<file path="src/rtl/cache_mem_arbiter_pkg.sv">
// Shared types for the I/D-cache to physical-memory arbiter: FSM states,
// grant owner and the round-robin pick used when both caches miss together.
package cache_mem_arbiter_pkg;

  localparam int LINE_W_DEF = 256;
  localparam int ADDR_W_DEF = 32;

  typedef enum logic [1:0] {
    IDLE    = 2'd0,
    SERVE_I = 2'd1,
    SERVE_D = 2'd2,
    DONE    = 2'd3
  } arb_state_t;

  typedef enum logic {
    GRANT_I = 1'b0,
    GRANT_D = 1'b1
  } arb_grant_t;

  // Contention goes to whichever side did not win last time.
  function automatic arb_grant_t rr_pick(input logic i_req, input logic d_req,
                                         input arb_grant_t last);
    arb_grant_t pick;
    if (i_req && d_req) begin
      pick = (last == GRANT_I) ? GRANT_D : GRANT_I;
    end else if (d_req) begin
      pick = GRANT_D;
    end else begin
      pick = GRANT_I;
    end
    return pick;
  endfunction

endpackage

</file>
<file path="src/rtl/cache_mem_arbiter_if.sv">
// Bundle of both cache miss ports and the cacheline adaptor port.
// The arbiter takes the slave view; its environment takes the master view.
interface cache_mem_arbiter_if
  import cache_mem_arbiter_pkg::*;
#(
  parameter int LINE_W = LINE_W_DEF,
  parameter int ADDR_W = ADDR_W_DEF
);
  logic              i_read;
  logic [ADDR_W-1:0] i_addr;
  logic [LINE_W-1:0] i_rdata;
  logic              i_resp;
  logic              d_read;
  logic              d_write;
  logic [ADDR_W-1:0] d_addr;
  logic [LINE_W-1:0] d_wdata;
  logic [LINE_W-1:0] d_rdata;
  logic              d_resp;
  logic              mem_read;
  logic              mem_write;
  logic [ADDR_W-1:0] mem_addr;
  logic [LINE_W-1:0] mem_wdata;
  logic [LINE_W-1:0] mem_rdata;
  logic              mem_resp;

  modport slave (
    input  i_read, i_addr, d_read, d_write, d_addr, d_wdata, mem_rdata, mem_resp,
    output i_rdata, i_resp, d_rdata, d_resp, mem_read, mem_write, mem_addr, mem_wdata
  );

  modport master (
    output i_read, i_addr, d_read, d_write, d_addr, d_wdata, mem_rdata, mem_resp,
    input  i_rdata, i_resp, d_rdata, d_resp, mem_read, mem_write, mem_addr, mem_wdata
  );
endinterface

</file>
<file path="src/rtl/cache_mem_arbiter.sv">
// Round-robin arbiter sharing one cacheline memory port between the I-cache
// and D-cache; one transaction at a time, with a DONE bubble after each.
module cache_mem_arbiter
  import cache_mem_arbiter_pkg::*;
#(
  parameter int LINE_W = LINE_W_DEF,
  parameter int ADDR_W = ADDR_W_DEF
)(
  input logic                clk,
  input logic                rst_n,
  cache_mem_arbiter_if.slave bus
);

  arb_state_t state_r;
  arb_state_t state_s;
  arb_grant_t last_grant_r;
  arb_grant_t last_grant_s;
  arb_grant_t pick_s;
  logic       d_req_s;

  assign d_req_s = bus.d_read | bus.d_write;
  assign pick_s  = rr_pick(bus.i_read, d_req_s, last_grant_r);

  // State and last-grant registers; reset abandons any in-flight transaction.
  always_ff @(posedge clk) begin
    if (!rst_n) begin
      state_r      <= IDLE;
      last_grant_r <= GRANT_I;
    end else begin
      state_r      <= state_s;
      last_grant_r <= last_grant_s;
    end
  end

  // Next-state: grant from IDLE, hold until mem_resp, one bubble in DONE.
  always_comb begin
    state_s      = state_r;
    last_grant_s = last_grant_r;
    case (state_r)
      IDLE: begin
        if (bus.i_read || d_req_s) begin
          last_grant_s = pick_s;
          state_s      = (pick_s == GRANT_D) ? SERVE_D : SERVE_I;
        end else begin
          state_s = IDLE;
        end
      end
      SERVE_I, SERVE_D: state_s = bus.mem_resp ? DONE : state_r;
      DONE:             state_s = IDLE;
      default:          state_s = IDLE;
    endcase
  end

  // Output muxes; the side not being served always sees zero data and no resp.
  always_comb begin
    bus.mem_read  = 1'b0;
    bus.mem_write = 1'b0;
    bus.mem_addr  = {ADDR_W{1'b0}};
    bus.mem_wdata = {LINE_W{1'b0}};
    bus.i_rdata   = {LINE_W{1'b0}};
    bus.i_resp    = 1'b0;
    bus.d_rdata   = {LINE_W{1'b0}};
    bus.d_resp    = 1'b0;
    case (state_r)
      SERVE_I: begin
        bus.mem_read = 1'b1;
        bus.mem_addr = bus.i_addr;
        bus.i_rdata  = bus.mem_rdata;
        bus.i_resp   = bus.mem_resp;
      end
      SERVE_D: begin
        // A simultaneous read and write from the D-cache resolves to the write.
        bus.mem_read  = bus.d_read & ~bus.d_write;
        bus.mem_write = bus.d_write;
        bus.mem_addr  = bus.d_addr;
        bus.mem_wdata = bus.d_wdata;
        bus.d_rdata   = bus.mem_rdata;
        bus.d_resp    = bus.mem_resp;
      end
      default: begin
        bus.mem_read = 1'b0;
      end
    endcase
  end

endmodule

</file>
<file path="src/flat_wrapper.sv">
// flat-port wrapper written by rule: the top's interface ports become plain ports
module cache_mem_arbiter_flat import cache_mem_arbiter_pkg::*;
#(
  parameter int LINE_W = LINE_W_DEF,
  parameter int ADDR_W = ADDR_W_DEF
)
  (clk, rst_n, bus_i_read, bus_i_addr, bus_d_read, bus_d_write, bus_d_addr, bus_d_wdata, bus_mem_rdata, bus_mem_resp, bus_i_rdata, bus_i_resp, bus_d_rdata, bus_d_resp, bus_mem_read, bus_mem_write, bus_mem_addr, bus_mem_wdata);
  cache_mem_arbiter_if #(.LINE_W(LINE_W), .ADDR_W(ADDR_W)) bus_i ();
  input logic clk;
  input logic rst_n;
  input wire logic [$bits(bus_i.i_read)-1:0] bus_i_read;
  input wire logic [$bits(bus_i.i_addr)-1:0] bus_i_addr;
  input wire logic [$bits(bus_i.d_read)-1:0] bus_d_read;
  input wire logic [$bits(bus_i.d_write)-1:0] bus_d_write;
  input wire logic [$bits(bus_i.d_addr)-1:0] bus_d_addr;
  input wire logic [$bits(bus_i.d_wdata)-1:0] bus_d_wdata;
  input wire logic [$bits(bus_i.mem_rdata)-1:0] bus_mem_rdata;
  input wire logic [$bits(bus_i.mem_resp)-1:0] bus_mem_resp;
  output wire logic [$bits(bus_i.i_rdata)-1:0] bus_i_rdata;
  output wire logic [$bits(bus_i.i_resp)-1:0] bus_i_resp;
  output wire logic [$bits(bus_i.d_rdata)-1:0] bus_d_rdata;
  output wire logic [$bits(bus_i.d_resp)-1:0] bus_d_resp;
  output wire logic [$bits(bus_i.mem_read)-1:0] bus_mem_read;
  output wire logic [$bits(bus_i.mem_write)-1:0] bus_mem_write;
  output wire logic [$bits(bus_i.mem_addr)-1:0] bus_mem_addr;
  output wire logic [$bits(bus_i.mem_wdata)-1:0] bus_mem_wdata;
  assign bus_i.i_read = bus_i_read;
  assign bus_i.i_addr = bus_i_addr;
  assign bus_i.d_read = bus_d_read;
  assign bus_i.d_write = bus_d_write;
  assign bus_i.d_addr = bus_d_addr;
  assign bus_i.d_wdata = bus_d_wdata;
  assign bus_i.mem_rdata = bus_mem_rdata;
  assign bus_i.mem_resp = bus_mem_resp;
  assign bus_i_rdata = bus_i.i_rdata;
  assign bus_i_resp = bus_i.i_resp;
  assign bus_d_rdata = bus_i.d_rdata;
  assign bus_d_resp = bus_i.d_resp;
  assign bus_mem_read = bus_i.mem_read;
  assign bus_mem_write = bus_i.mem_write;
  assign bus_mem_addr = bus_i.mem_addr;
  assign bus_mem_wdata = bus_i.mem_wdata;
  cache_mem_arbiter #(.LINE_W(LINE_W), .ADDR_W(ADDR_W)) u_core (.clk(clk), .rst_n(rst_n), .bus(bus_i));
endmodule
</file>
<file path="config.mk">
export PLATFORM = asap7
export DESIGN_NAME = cache_mem_arbiter_flat
export DESIGN_NICKNAME = d
export VERILOG_FILES = /design/src/rtl/cache_mem_arbiter_pkg.sv /design/src/rtl/cache_mem_arbiter_if.sv /design/src/rtl/cache_mem_arbiter.sv /design/src/flat_wrapper.sv
export SDC_FILE = /design/constraint.sdc
export NUM_CORES = 1
export LEC_CHECK = 0
export ABC_CLOCK_PERIOD_IN_PS = 285
export BUFFER_PORTS_ARGS = -buffer_cell BUFx2_ASAP7_75t_R
export CORE_AREA = 2 2 45.3 45.5
export CORNER = TC
export DETAILED_ROUTE_END_ITERATION = 10
export DIE_AREA = 0 0 47.3 47.5
export SYNTH_ARGS = -nofsm -noshare
export SYNTH_HDL_FRONTEND = slang
export SYNTH_SLANG_ARGS = --single-unit
</file>
<file path="constraint.sdc">
# times in ps, capacitances in fF
create_clock -name clk -period 285 [get_ports clk]
set_input_delay 28.5 -clock clk [delete_from_list [all_inputs] [get_ports clk]]
set_output_delay 28.5 -clock clk [all_outputs]
set_load 5 [all_outputs]
</file>
==> results of run 1 <==
-- flip-flops by register name, summed over array words and instances (netlist names) --
name,cells
u_core.state_r,2
u_core.last_grant_r,1
-- cells by family (layout without fill, tap and decap cells) --
kind of cell           Yosys count  in the layout
AOI/OAI and AO/OA               39             39
buffers and inverters          182           1580
DFF                              3              3
and+or+nand+nor                778            787
-- worst min path at each step --
stage,startpoint,cells after the start,slack (ps),to
final,rst_n,2,19,u_core.last_grant_r
after global routing,rst_n,2,18,u_core.last_grant_r
after CTS,rst_n,2,14,u_core.last_grant_r
after detailed placement,rst_n,2,57,u_core.last_grant_r
after global placement,rst_n,2,57,u_core.last_grant_r
after floorplan,rst_n,1,36,u_core.last_grant_r
-- power breakdown --
group | leakage (nW) | internal, mW | switching [mW]
combinational | 325 | 1.06 | 1.30
sequential | 0.891 | 0.0161 | 0.00206
clock | 1.60 | 0.0757 | 0.0164
-- cells in the final DEF, fill, tap and decap left out --
| cell type | count |
|---|---|
| BUFx6f | 175 |
| BUFx4 | 6 |
| AO22x2 | 32 |
| BUFx2 | 1075 |
| DFFHQNx3 | 2 |
| OA22x2 | 1 |
| AND2x4 | 7 |
| BUFx12f | 89 |
| NAND2x1 | 1 |
| AND3x1 | 619 |
| INVx11 | 1 |
| OA211x2 | 1 |
| BUFx3 | 175 |
| AND3x2 | 21 |
| OAI21x1 | 1 |
| AO21x1 | 2 |
| AND2x6 | 4 |
| OA31x2 | 1 |
| INVx1 | 2 |
| BUFx16f | 23 |
| AND2x2 | 2 |
| DFFHQNx1 | 1 |
| BUFx10 | 5 |
| INVx8 | 1 |
| AND3x4 | 133 |
| BUFx4f | 19 |
| OAI22x1 | 1 |
| BUFx24 | 7 |
| BUFx8 | 2 |
-- worst register-to-register path: cells and delay by family (launching register included) --
family / cells / stage delay (ps)
simple gates: 2 / 68
compound gates: 1 / 14
buf+inv: 4 / 103
flops: 1 / 68
-- layout make-up --
cell class	count	area, µm²	share of cell area [%]
Clock buffer	4	1.04	0.396
Tap cell	401	11.7	4.48
Timing Repair Buffer	1572	156	59.8
Sequential cell	3	0.933	0.357
Multi-Input combinational cell	826	91.0	34.8
Inverter	4	0.423	0.162
-- through the flow --
| step | util [%] | worst slack (ps) |
|---|---|---|
| after floorplan | - | 71.5 |
| after global placement | 11.3 | -17.9 |
| after detailed placement | 11.3 | -16.3 |
| after CTS | 12.2 | -47.1 |
| after global routing | 14.0 | -56.9 |
| final | 14.0 | -44.3 |
-- metal layers --
layer  global-route usage (%)  up-vias  wire length, µm
M5                       7.21       10             2550
M2                       18.5    10400             6720
M4                       10.8      791             4430
M7                          0        -                0
M1                          -     6494                -
M6                          0        2               29
M3                       16.6     2723             8110
-- what timing repair did --
item | in CTS | in global routing
cloned | 21 | 57
endpoints found under the setup margin | 754 | 744
setup buffers | 18 | 39
gates resized for setup | 266 | 598
pin swaps | 33 | 29
==> flow_metrics.tcl, run 1 <==
set metrics [dict create \
    status "finished with violations" \
    violations "negative setup slack" \
    synth.distinct_cells 23 \
    row_count 160 \
    yosysMostFrequentCell "AND3x1" \
    yosys_warnings 1 \
    crit_path_frequent_cell "BUFx6f" \
    ff2ff_path_depth 7 \
    synth_compound_area_share_pct 5.17 \
    ioPinCount 1386 \
    grt_usage_pct 10.5 \
    drc 0 \
    path_cells "BUFx6f > BUFx12f > BUFx6f > AND3x1 > BUFx2" \
    htree_num_levels 1 \
    path_depth 5 \
    grt_overflow 0 \
    core_area_um2 1870 \
    ys.flop_type "DFFHQNx1" \
    period_share_pct 116 \
    setup_viol 783 \
    place_inst 2676 \
    start_kind "register" \
    cts.sinks 3 \
    drv_slew 0 \
    synth_top_area_share_pct 51.2 \
    synth_top_cell_by_area "AND3x1" \
    r2r_end "u_core.last_grant_r" \
    rsz0062_at_grt "yes" \
    ir_drop_v 0.00278 \
    p_leak_nw 328 \
    drtPass1Iterations 4 \
    crit_buf_inv 4 \
    synth_seq_cells 3 \
    grt_pass1_wl_um 24300 \
    n_antenna_cell 0 \
    clockBufferDepth 2 \
    synth.net_count 1584 \
    worst-path-max-fanout 58 \
    ant_nets 0 \
    cp.required_ps 257 \
    drv_cap 0 \
    fin_area_um2 261 \
    hold_violations 0 \
    gp_congestion 0.658 \
    hold_path_class "in -> reg" \
    max_stage_delay_ps 74 \
    hold_buffers 0 \
    crit_start "u_core.state_r[0]" \
    fin_hold_ws_ps 19.2 \
    grt_max_degree 74 \
    place_area_um2 211 \
    cts_tree "built" \
    fillers 7400 \
    area_delta_synth_final_pct 143 \
    worst_pin_slew_ps 124 \
    drt_wl_total_um 21800 \
    seq_area_frac_synth_pct 0.815 \
    nNetsFinal 2992 \
    final_cells 2810 \
    die_w_um 47.3 \
    reg2reg_from "u_core.state_r[1]" \
    synth_comb_area_leader "simple AND/OR/NAND/NOR gates" \
    avgSynthCellArea_um2 0.107 \
    die_area_um2 2250 \
    synth_area_leaders "AND3x1 51%, AND3x4 19%, BUFx6f 5.7%" \
    yosys.area_share.simple_pct 75.1 \
    max_clock_freq_ghz 3.04 \
    syn_area_um2 107 \
    portBuffers 1385 \
    powerDensity_nw_per_um2 9470 \
    dp_hpwl_um 19800 \
    cts.root.buffer_cell "BUFx16f" \
    routed_via_density 7.27 \
    finalCriticalPeriod_ps 329 \
    clock_latency_ps 36 \
    p_total_mw 2.47 \
    syn_inst 1002 \
    fin_worst_skew_ps 1.29 \
    fin_ws_ps -44.3 \
    synth_commonest_cells "628 x AND3x1, 101 x AND3x4, 62 x BUFx2" \
    critical_path_class "reg -> out" \
    via_count 20400 \
    drt-initial-drc-count 547 \
    start_util_pct 5.75 \
    slew_headroom_pct 61.2 \
    end_kind "output pin" \
    numCtsBuffers 3 \
    rrSetupSlack_ps 21 \
    drive_above_1_share_pct 74.0 \
    synthArstFlopShare_pct 0 \
    first_global_vias 17000 \
    crit_slowest_cell "DFFHQNx3" \
    wl_per_cell_um 7.77 \
    synth_xor_area_share_pct 0 \
    crit_arrival_ps 301 \
    path_clk_slew_ps 7 \
    die_h_um 47.5 \
    crit_family "buffers and inverters" \
    finalSetupTns_ps -20945 \
    synthAdderAreaFrac_pct 0 \
    crit_end "bus_d_rdata[158]" \
]
Power figures use the tool's default switching activity.
==> run 2, diff against run 1 <==
--- a/config.mk
+++ b/config.mk
@@ -5,12 +5,13 @@
 export SDC_FILE = /design/constraint.sdc
 export NUM_CORES = 1
 export LEC_CHECK = 0
-export ABC_CLOCK_PERIOD_IN_PS = 285
+export ABC_CLOCK_PERIOD_IN_PS = 352
 export BUFFER_PORTS_ARGS = -buffer_cell BUFx2_ASAP7_75t_R
-export CORE_AREA = 2 2 45.3 45.5
+export CORE_AREA = 2 2 44.7 44.9
 export CORNER = TC
 export DETAILED_ROUTE_END_ITERATION = 10
-export DIE_AREA = 0 0 47.3 47.5
+export DIE_AREA = 0 0 46.7 46.9
+export MAX_ROUTING_LAYER = M5
 export SYNTH_ARGS = -nofsm -noshare
 export SYNTH_HDL_FRONTEND = slang
 export SYNTH_SLANG_ARGS = --single-unit
==> constraint.sdc (replaced) <==
# times in ps, capacitances in fF
create_clock -name clk -period 352 [get_ports clk]
set_input_delay 35.2 -clock clk [delete_from_list [all_inputs] [get_ports clk]]
set_output_delay 35.2 -clock clk [all_outputs]
set_load 5 [all_outputs]
==> flow_metrics.tcl, run 2 (synthesis results as in run 1) <==
set metrics [dict create \
    post-route-util_pct 11.9 \
    powerDensity_nw_per_um2 7440 \
    place_area_um2 206 \
    combPwrFrac_pct 94.6 \
    core_area_um2 1820 \
    top_register "u_core.state_r" \
    hold_buffers 0 \
    grt_pass1_wl_um 23800 \
    drt_wl_total_um 20500 \
    clock_latency_ps 36 \
    start_kind "register" \
    worstHoldStart "rst_n" \
    die_h_um 46.9 \
    cts.sinks 3 \
    fin_ws_ps -43.5 \
    hold_path_class "in -> reg" \
    clockBufferDepth 2 \
    grt_max_degree 140 \
    final_cell_mix "1,310 x BUFx2, 626 x AND3x1, 103 x AND3x4" \
    p_leak_nw 235 \
    critical_path_class "reg -> out" \
    first_global_vias 16700 \
    ioPinCount 1386 \
    end_kind "output pin" \
    htree_num_levels 1 \
    violations "negative setup slack" \
    fin_hold_ws_ps 25.5 \
    period_share_pct 112 \
    die_area_um2 2190 \
    power_frac_seq_pct 0.9 \
    wl_m3_um 6890 \
    switchingPower_uw 958 \
    drv_cap 0 \
    cts.root.buffer_cell "BUFx16f" \
    status "finished with violations" \
    max_clock_freq_ghz 2.53 \
    drv_slew 0 \
    reg2reg_from "u_core.state_r[1]" \
    cp.required_ps 317 \
    row_count 158 \
    rsz0062_at_grt "yes" \
    dp_hpwl_um 19200 \
    drc 0 \
    fin_area_um2 216 \
    ff2ff_path_depth 6 \
    drt-initial-drc-count 514 \
    largestRegisters "u_core.state_r: 2 flops, u_core.last_grant_r: 1 flops" \
    gp_congestion 0.837 \
    layout_commonest_cell "BUFx2" \
    wl_m2_um 6290 \
    hold_violations 0 \
    power.share.clock_pct 4.5 \
    via_count 19100 \
    slew_headroom_pct 44.8 \
    fin_worst_skew_ps 0.677 \
    portBuffers 1385 \
    worst_pin_slew_ps 177 \
    grt_usage_pct 13.6 \
    p_int_uw 649 \
    wl_m4_um 4390 \
    hold_path_depth 2 \
    largest_register_ffs 2 \
    switching_share_pct 59.6 \
    area_delta_synth_final_pct 101 \
    numCtsBuffers 3 \
    wl_per_cell_um 7.67 \
    routed_via_density 7.13 \
    worst-path-max-fanout 62 \
    grt_overflow 0 \
    ir_drop_v 0.00167 \
    r2r_end "u_core.last_grant_r" \
    setup_viol 284 \
    rrSetupSlack_ps 102 \
    dpl_worst_slack_ps 6.62 \
    path_clk_slew_ps 7 \
    ant_nets 0 \
    cts_tree "built" \
    die_w_um 46.7 \
    nNetsFinal 2864 \
    crit_arrival_ps 360 \
    hold_end "u_core.last_grant_r" \
    finalCriticalPeriod_ps 396 \
    drive_above_1_share_pct 72.1 \
    start_util_pct 5.91 \
    n_antenna_cell 0 \
    drtPass1Iterations 6 \
]
[run 2: final cells by class]
type	instances	area, µm²
repair buffers	1452	116
well taps	396	11.5
repair inverters	1	0.0875
clock buffers	4	1.04
flip-flops and latches	3	0.933
multi-input cells	817	86.4
fillers	7312	1600
inverters	4	0.423
[run 2: critical path, stage by stage, from the launching register on]
cell      delay, ps
DFFHQNx3         72
BUFx3            26
BUFx6f           19
INVx8             9
BUFx24           26
BUFx16f          54
AND3x1           31
BUFx3            25
[run 2: timing repair]
| item | CTS | global route |
|---|---|---|
| cloned | 9 | 7 |
| setup buffers | 9 | 1 |
| gates resized for setup | 29 | 85 |
| pin swaps | 8 | 11 |
| setup endpoints to repair | 359 | 476 |
[run 2: worst max-delay path by stage]
stage | startpoint | to | slack, ps | cells after the start
final | u_core.state_r[0] | bus_i_rdata[117] | -44 | 7
after global placement | u_core.state_r[0] | bus_mem_wdata[188] | 8 | 4
after CTS | u_core.state_r[0] | bus_mem_wdata[188] | -5 | 4
after detailed placement | u_core.state_r[0] | bus_mem_wdata[188] | 7 | 4
after global routing | u_core.state_r[0] | bus_mem_wdata[172] | -35 | 4
after floorplan | u_core.state_r[1] | bus_d_rdata[136] | 132 | 5
[run 2: metal layers]
metal  GRT usage (%)  vias up  part of all wire (%)
M1                 -     6229                     -
M2              17.7     9743                    31
M3              15.3     2369                    34
M4              11.6      744                    21
M5              8.82        0                    14
M6                 -        0                     0
M7                 -        -                     0
[run 2: stage by stage]
stage               power, mW  TNS [ps]  std cells
CTS                      1.59     -75.3       2668
floorplan               0.982         0       1002
detailed placement       1.47         0       2646
finish                   1.61     -4175       2677
global placement         1.47         0       2646
global route             1.66     -8582       2677
[run 2: power groups by stage]
| stage | logic, mW | registers, mW | clock network [mW] |
|---|---|---|---|
| 3_5_place_dp | 1.45 | 0.0166 | 0 |
| 5_1_grt | 1.57 | 0.0150 | 0.0740 |
| 2_1_floorplan | 0.968 | 0.0138 | 0 |
| 4_1_cts | 1.50 | 0.0149 | 0.0733 |
| 3_3_place_gp | 1.45 | 0.0165 | 0 |
| 6_report | 1.52 | 0.0149 | 0.0727 |
==> run 3, diff against run 2 <==
--- a/config.mk
+++ b/config.mk
@@ -5,12 +5,12 @@
 export SDC_FILE = /design/constraint.sdc
 export NUM_CORES = 1
 export LEC_CHECK = 0
-export ABC_CLOCK_PERIOD_IN_PS = 352
+export ABC_CLOCK_PERIOD_IN_PS = 340
 export BUFFER_PORTS_ARGS = -buffer_cell BUFx2_ASAP7_75t_R
-export CORE_AREA = 2 2 44.7 44.9
+export CORE_AREA = 2 2 45.6 45.8
 export CORNER = TC
 export DETAILED_ROUTE_END_ITERATION = 10
-export DIE_AREA = 0 0 46.7 46.9
+export DIE_AREA = 0 0 47.6 47.8
 export MAX_ROUTING_LAYER = M5
 export SYNTH_ARGS = -nofsm -noshare
 export SYNTH_HDL_FRONTEND = slang
==> constraint.sdc (replaced) <==
# times in ps, capacitances in fF
create_clock -name clk -period 340 [get_ports clk]
set_input_delay 34 -clock clk [delete_from_list [all_inputs] [get_ports clk]]
set_output_delay 34 -clock clk [all_outputs]
set_load 5 [all_outputs]
==> flow_metrics.tcl, run 3 (synthesis results as in run 1) <==
set metrics [dict create \
    cts.root.buffer_cell "BUFx16f" \
    grt_max_degree 75 \
    portBuffers 1385 \
    slew_headroom_pct 59.8 \
    ioPinCount 1386 \
    cts_tree "built" \
    layout_commonest_cell "BUFx2" \
    drv_cap 0 \
    die_w_um 47.6 \
    place_area_um2 208 \
    drv_slew 0 \
    drc 0 \
    routed_via_density 7.08 \
    clockBufferDepth 2 \
    fin_worst_skew_ps 0.914 \
    nNetsFinal 2912 \
    max_stage_delay_ps 85 \
    gp_congestion 0.846 \
    start_kind "register" \
    powerDensity_nw_per_um2 7790 \
    path_cells "BUFx6f > BUFx10 > AND2x6 > AO22x2 > BUFx3" \
    fillers 7571 \
    path_clk_slew_ps 7 \
    dp_hpwl_um 18800 \
    worst-path-max-fanout 46 \
    die_area_um2 2280 \
    clock_latency_ps 36 \
    area_delta_synth_final_pct 114 \
    finalSetupTns_ps 0 \
    largest_register_ffs 2 \
    critical_path_class "reg -> out" \
    first_global_vias 17000 \
    final_cell_mix "1,161 x BUFx2, 626 x AND3x1, 225 x BUFx3" \
    worst_pin_slew_ps 129 \
    crit_slowest_cell "DFFHQNx3" \
    top_register "u_core.state_r" \
    status "finished clean" \
    ir_drop_v 0.00288 \
    grt_overflow 0 \
    max_clock_freq_ghz 2.97 \
    hold_path_class "in -> reg" \
    start_util_pct 5.67 \
    cp.required_ps 306 \
    fin_area_um2 229 \
    drive_above_1_share_pct 72.7 \
    row_count 161 \
    hold_violations 0 \
    cts.sinks 3 \
    via_count 19400 \
    htree_num_levels 1 \
    crit_arrival_ps 303 \
    largestRegisters "u_core.state_r: 2 flops, u_core.last_grant_r: 1 flops" \
    grt_pass1_wl_um 23500 \
    grt_usage_pct 13.0 \
    finalCriticalPeriod_ps 337 \
    end_kind "output pin" \
    period_share_pct 99.1 \
    core_area_um2 1890 \
    drt-initial-drc-count 469 \
    ant_nets 0 \
    rsz0062_at_grt "yes" \
    numCtsBuffers 3 \
    drtPass1Iterations 4 \
    n_antenna_cell 0 \
    setup_viol 0 \
    drt_wl_total_um 20300 \
    p_leak_nw 263 \
    die_h_um 47.8 \
    hold_buffers 0 \
    wl_per_cell_um 7.43 \
]
[run 3: changes by cell type in the layout (fill, tap and decap cells not counted), sizes merged]
cell / before / now
BUF: 1456 / 1500
AND2: 4 / 9
INV: 5 / 4
[run 3: path summary, 6_finish.rpt]
path	startpoint	to	cells after the start	slack (ps)
setup / recovery	u_core.state_r[1]	bus_mem_addr[13]	5	3
hold / removal	rst_n	u_core.last_grant_r	2	24
setup reg to reg	u_core.state_r[1]	u_core.state_r[0]	5	83
hold reg to reg	u_core.last_grant_r	u_core.last_grant_r	2	79
[run 3: repair_timing]
action,4_1_cts,5_1_grt
cloned,15,24
pin swaps,8,35
setup buffers,13,10
gates resized for setup,160,224
endpoints found under the setup margin,324,522
[run 3: worst max-delay path, delay by kind of cell (launching register included)]
kind	cells	cell delay (ps)
DFF	1	85
buffers and inverters	3	81
and+or+nand+nor	1	44
AOI/OAI and AO/OA	1	30
[run 3: where the power goes]
part	switching (mW)	internal, mW	total (mW)
clock	0.0129	0.0634	0.0763
combinational	1.01	0.686	1.69
sequential	0.00353	0.0134	0.0170
[run 3: metal layers]
layer  GRT usage [%]  vias up  routed length (µm)
M1                 -     6330                   -
M2              17.8     9829                6550
M3              14.9     2467                7050
M4              10.9      730                4220
M5              6.93        0                2490
M6                 -        0                   0
M7                 -        -                   0
[run 3: cell type report]
| class | instances | area, µm² | area share (%) |
|---|---|---|---|
| timing repair buffer | 1496 | 128 | 55.8 |
| multi-input combinational | 822 | 87.2 | 38.0 |
| tap | 403 | 11.8 | 5.12 |
| clock buffer | 4 | 1.04 | 0.451 |
| sequential | 3 | 0.933 | 0.407 |
| inverter | 4 | 0.423 | 0.184 |
[run 3: through the flow]
stage / hold slack, ps / utilization [%] / setup slack, ps / cells / total power [mW]
finish: 24.5 / 12.1 / 2.93 / 2732 / 1.79
global route: 23.3 / 12.1 / -17.3 / 2732 / 1.85
CTS: 20.7 / 11.5 / -3.90 / 2699 / 1.70
detailed placement: 61.8 / 11.0 / 9.73 / 2667 / 1.54
global placement: 61.8 / 11.0 / 10.6 / 2667 / 1.53
floorplan: 41.0 / - / 121 / 1002 / 1.02
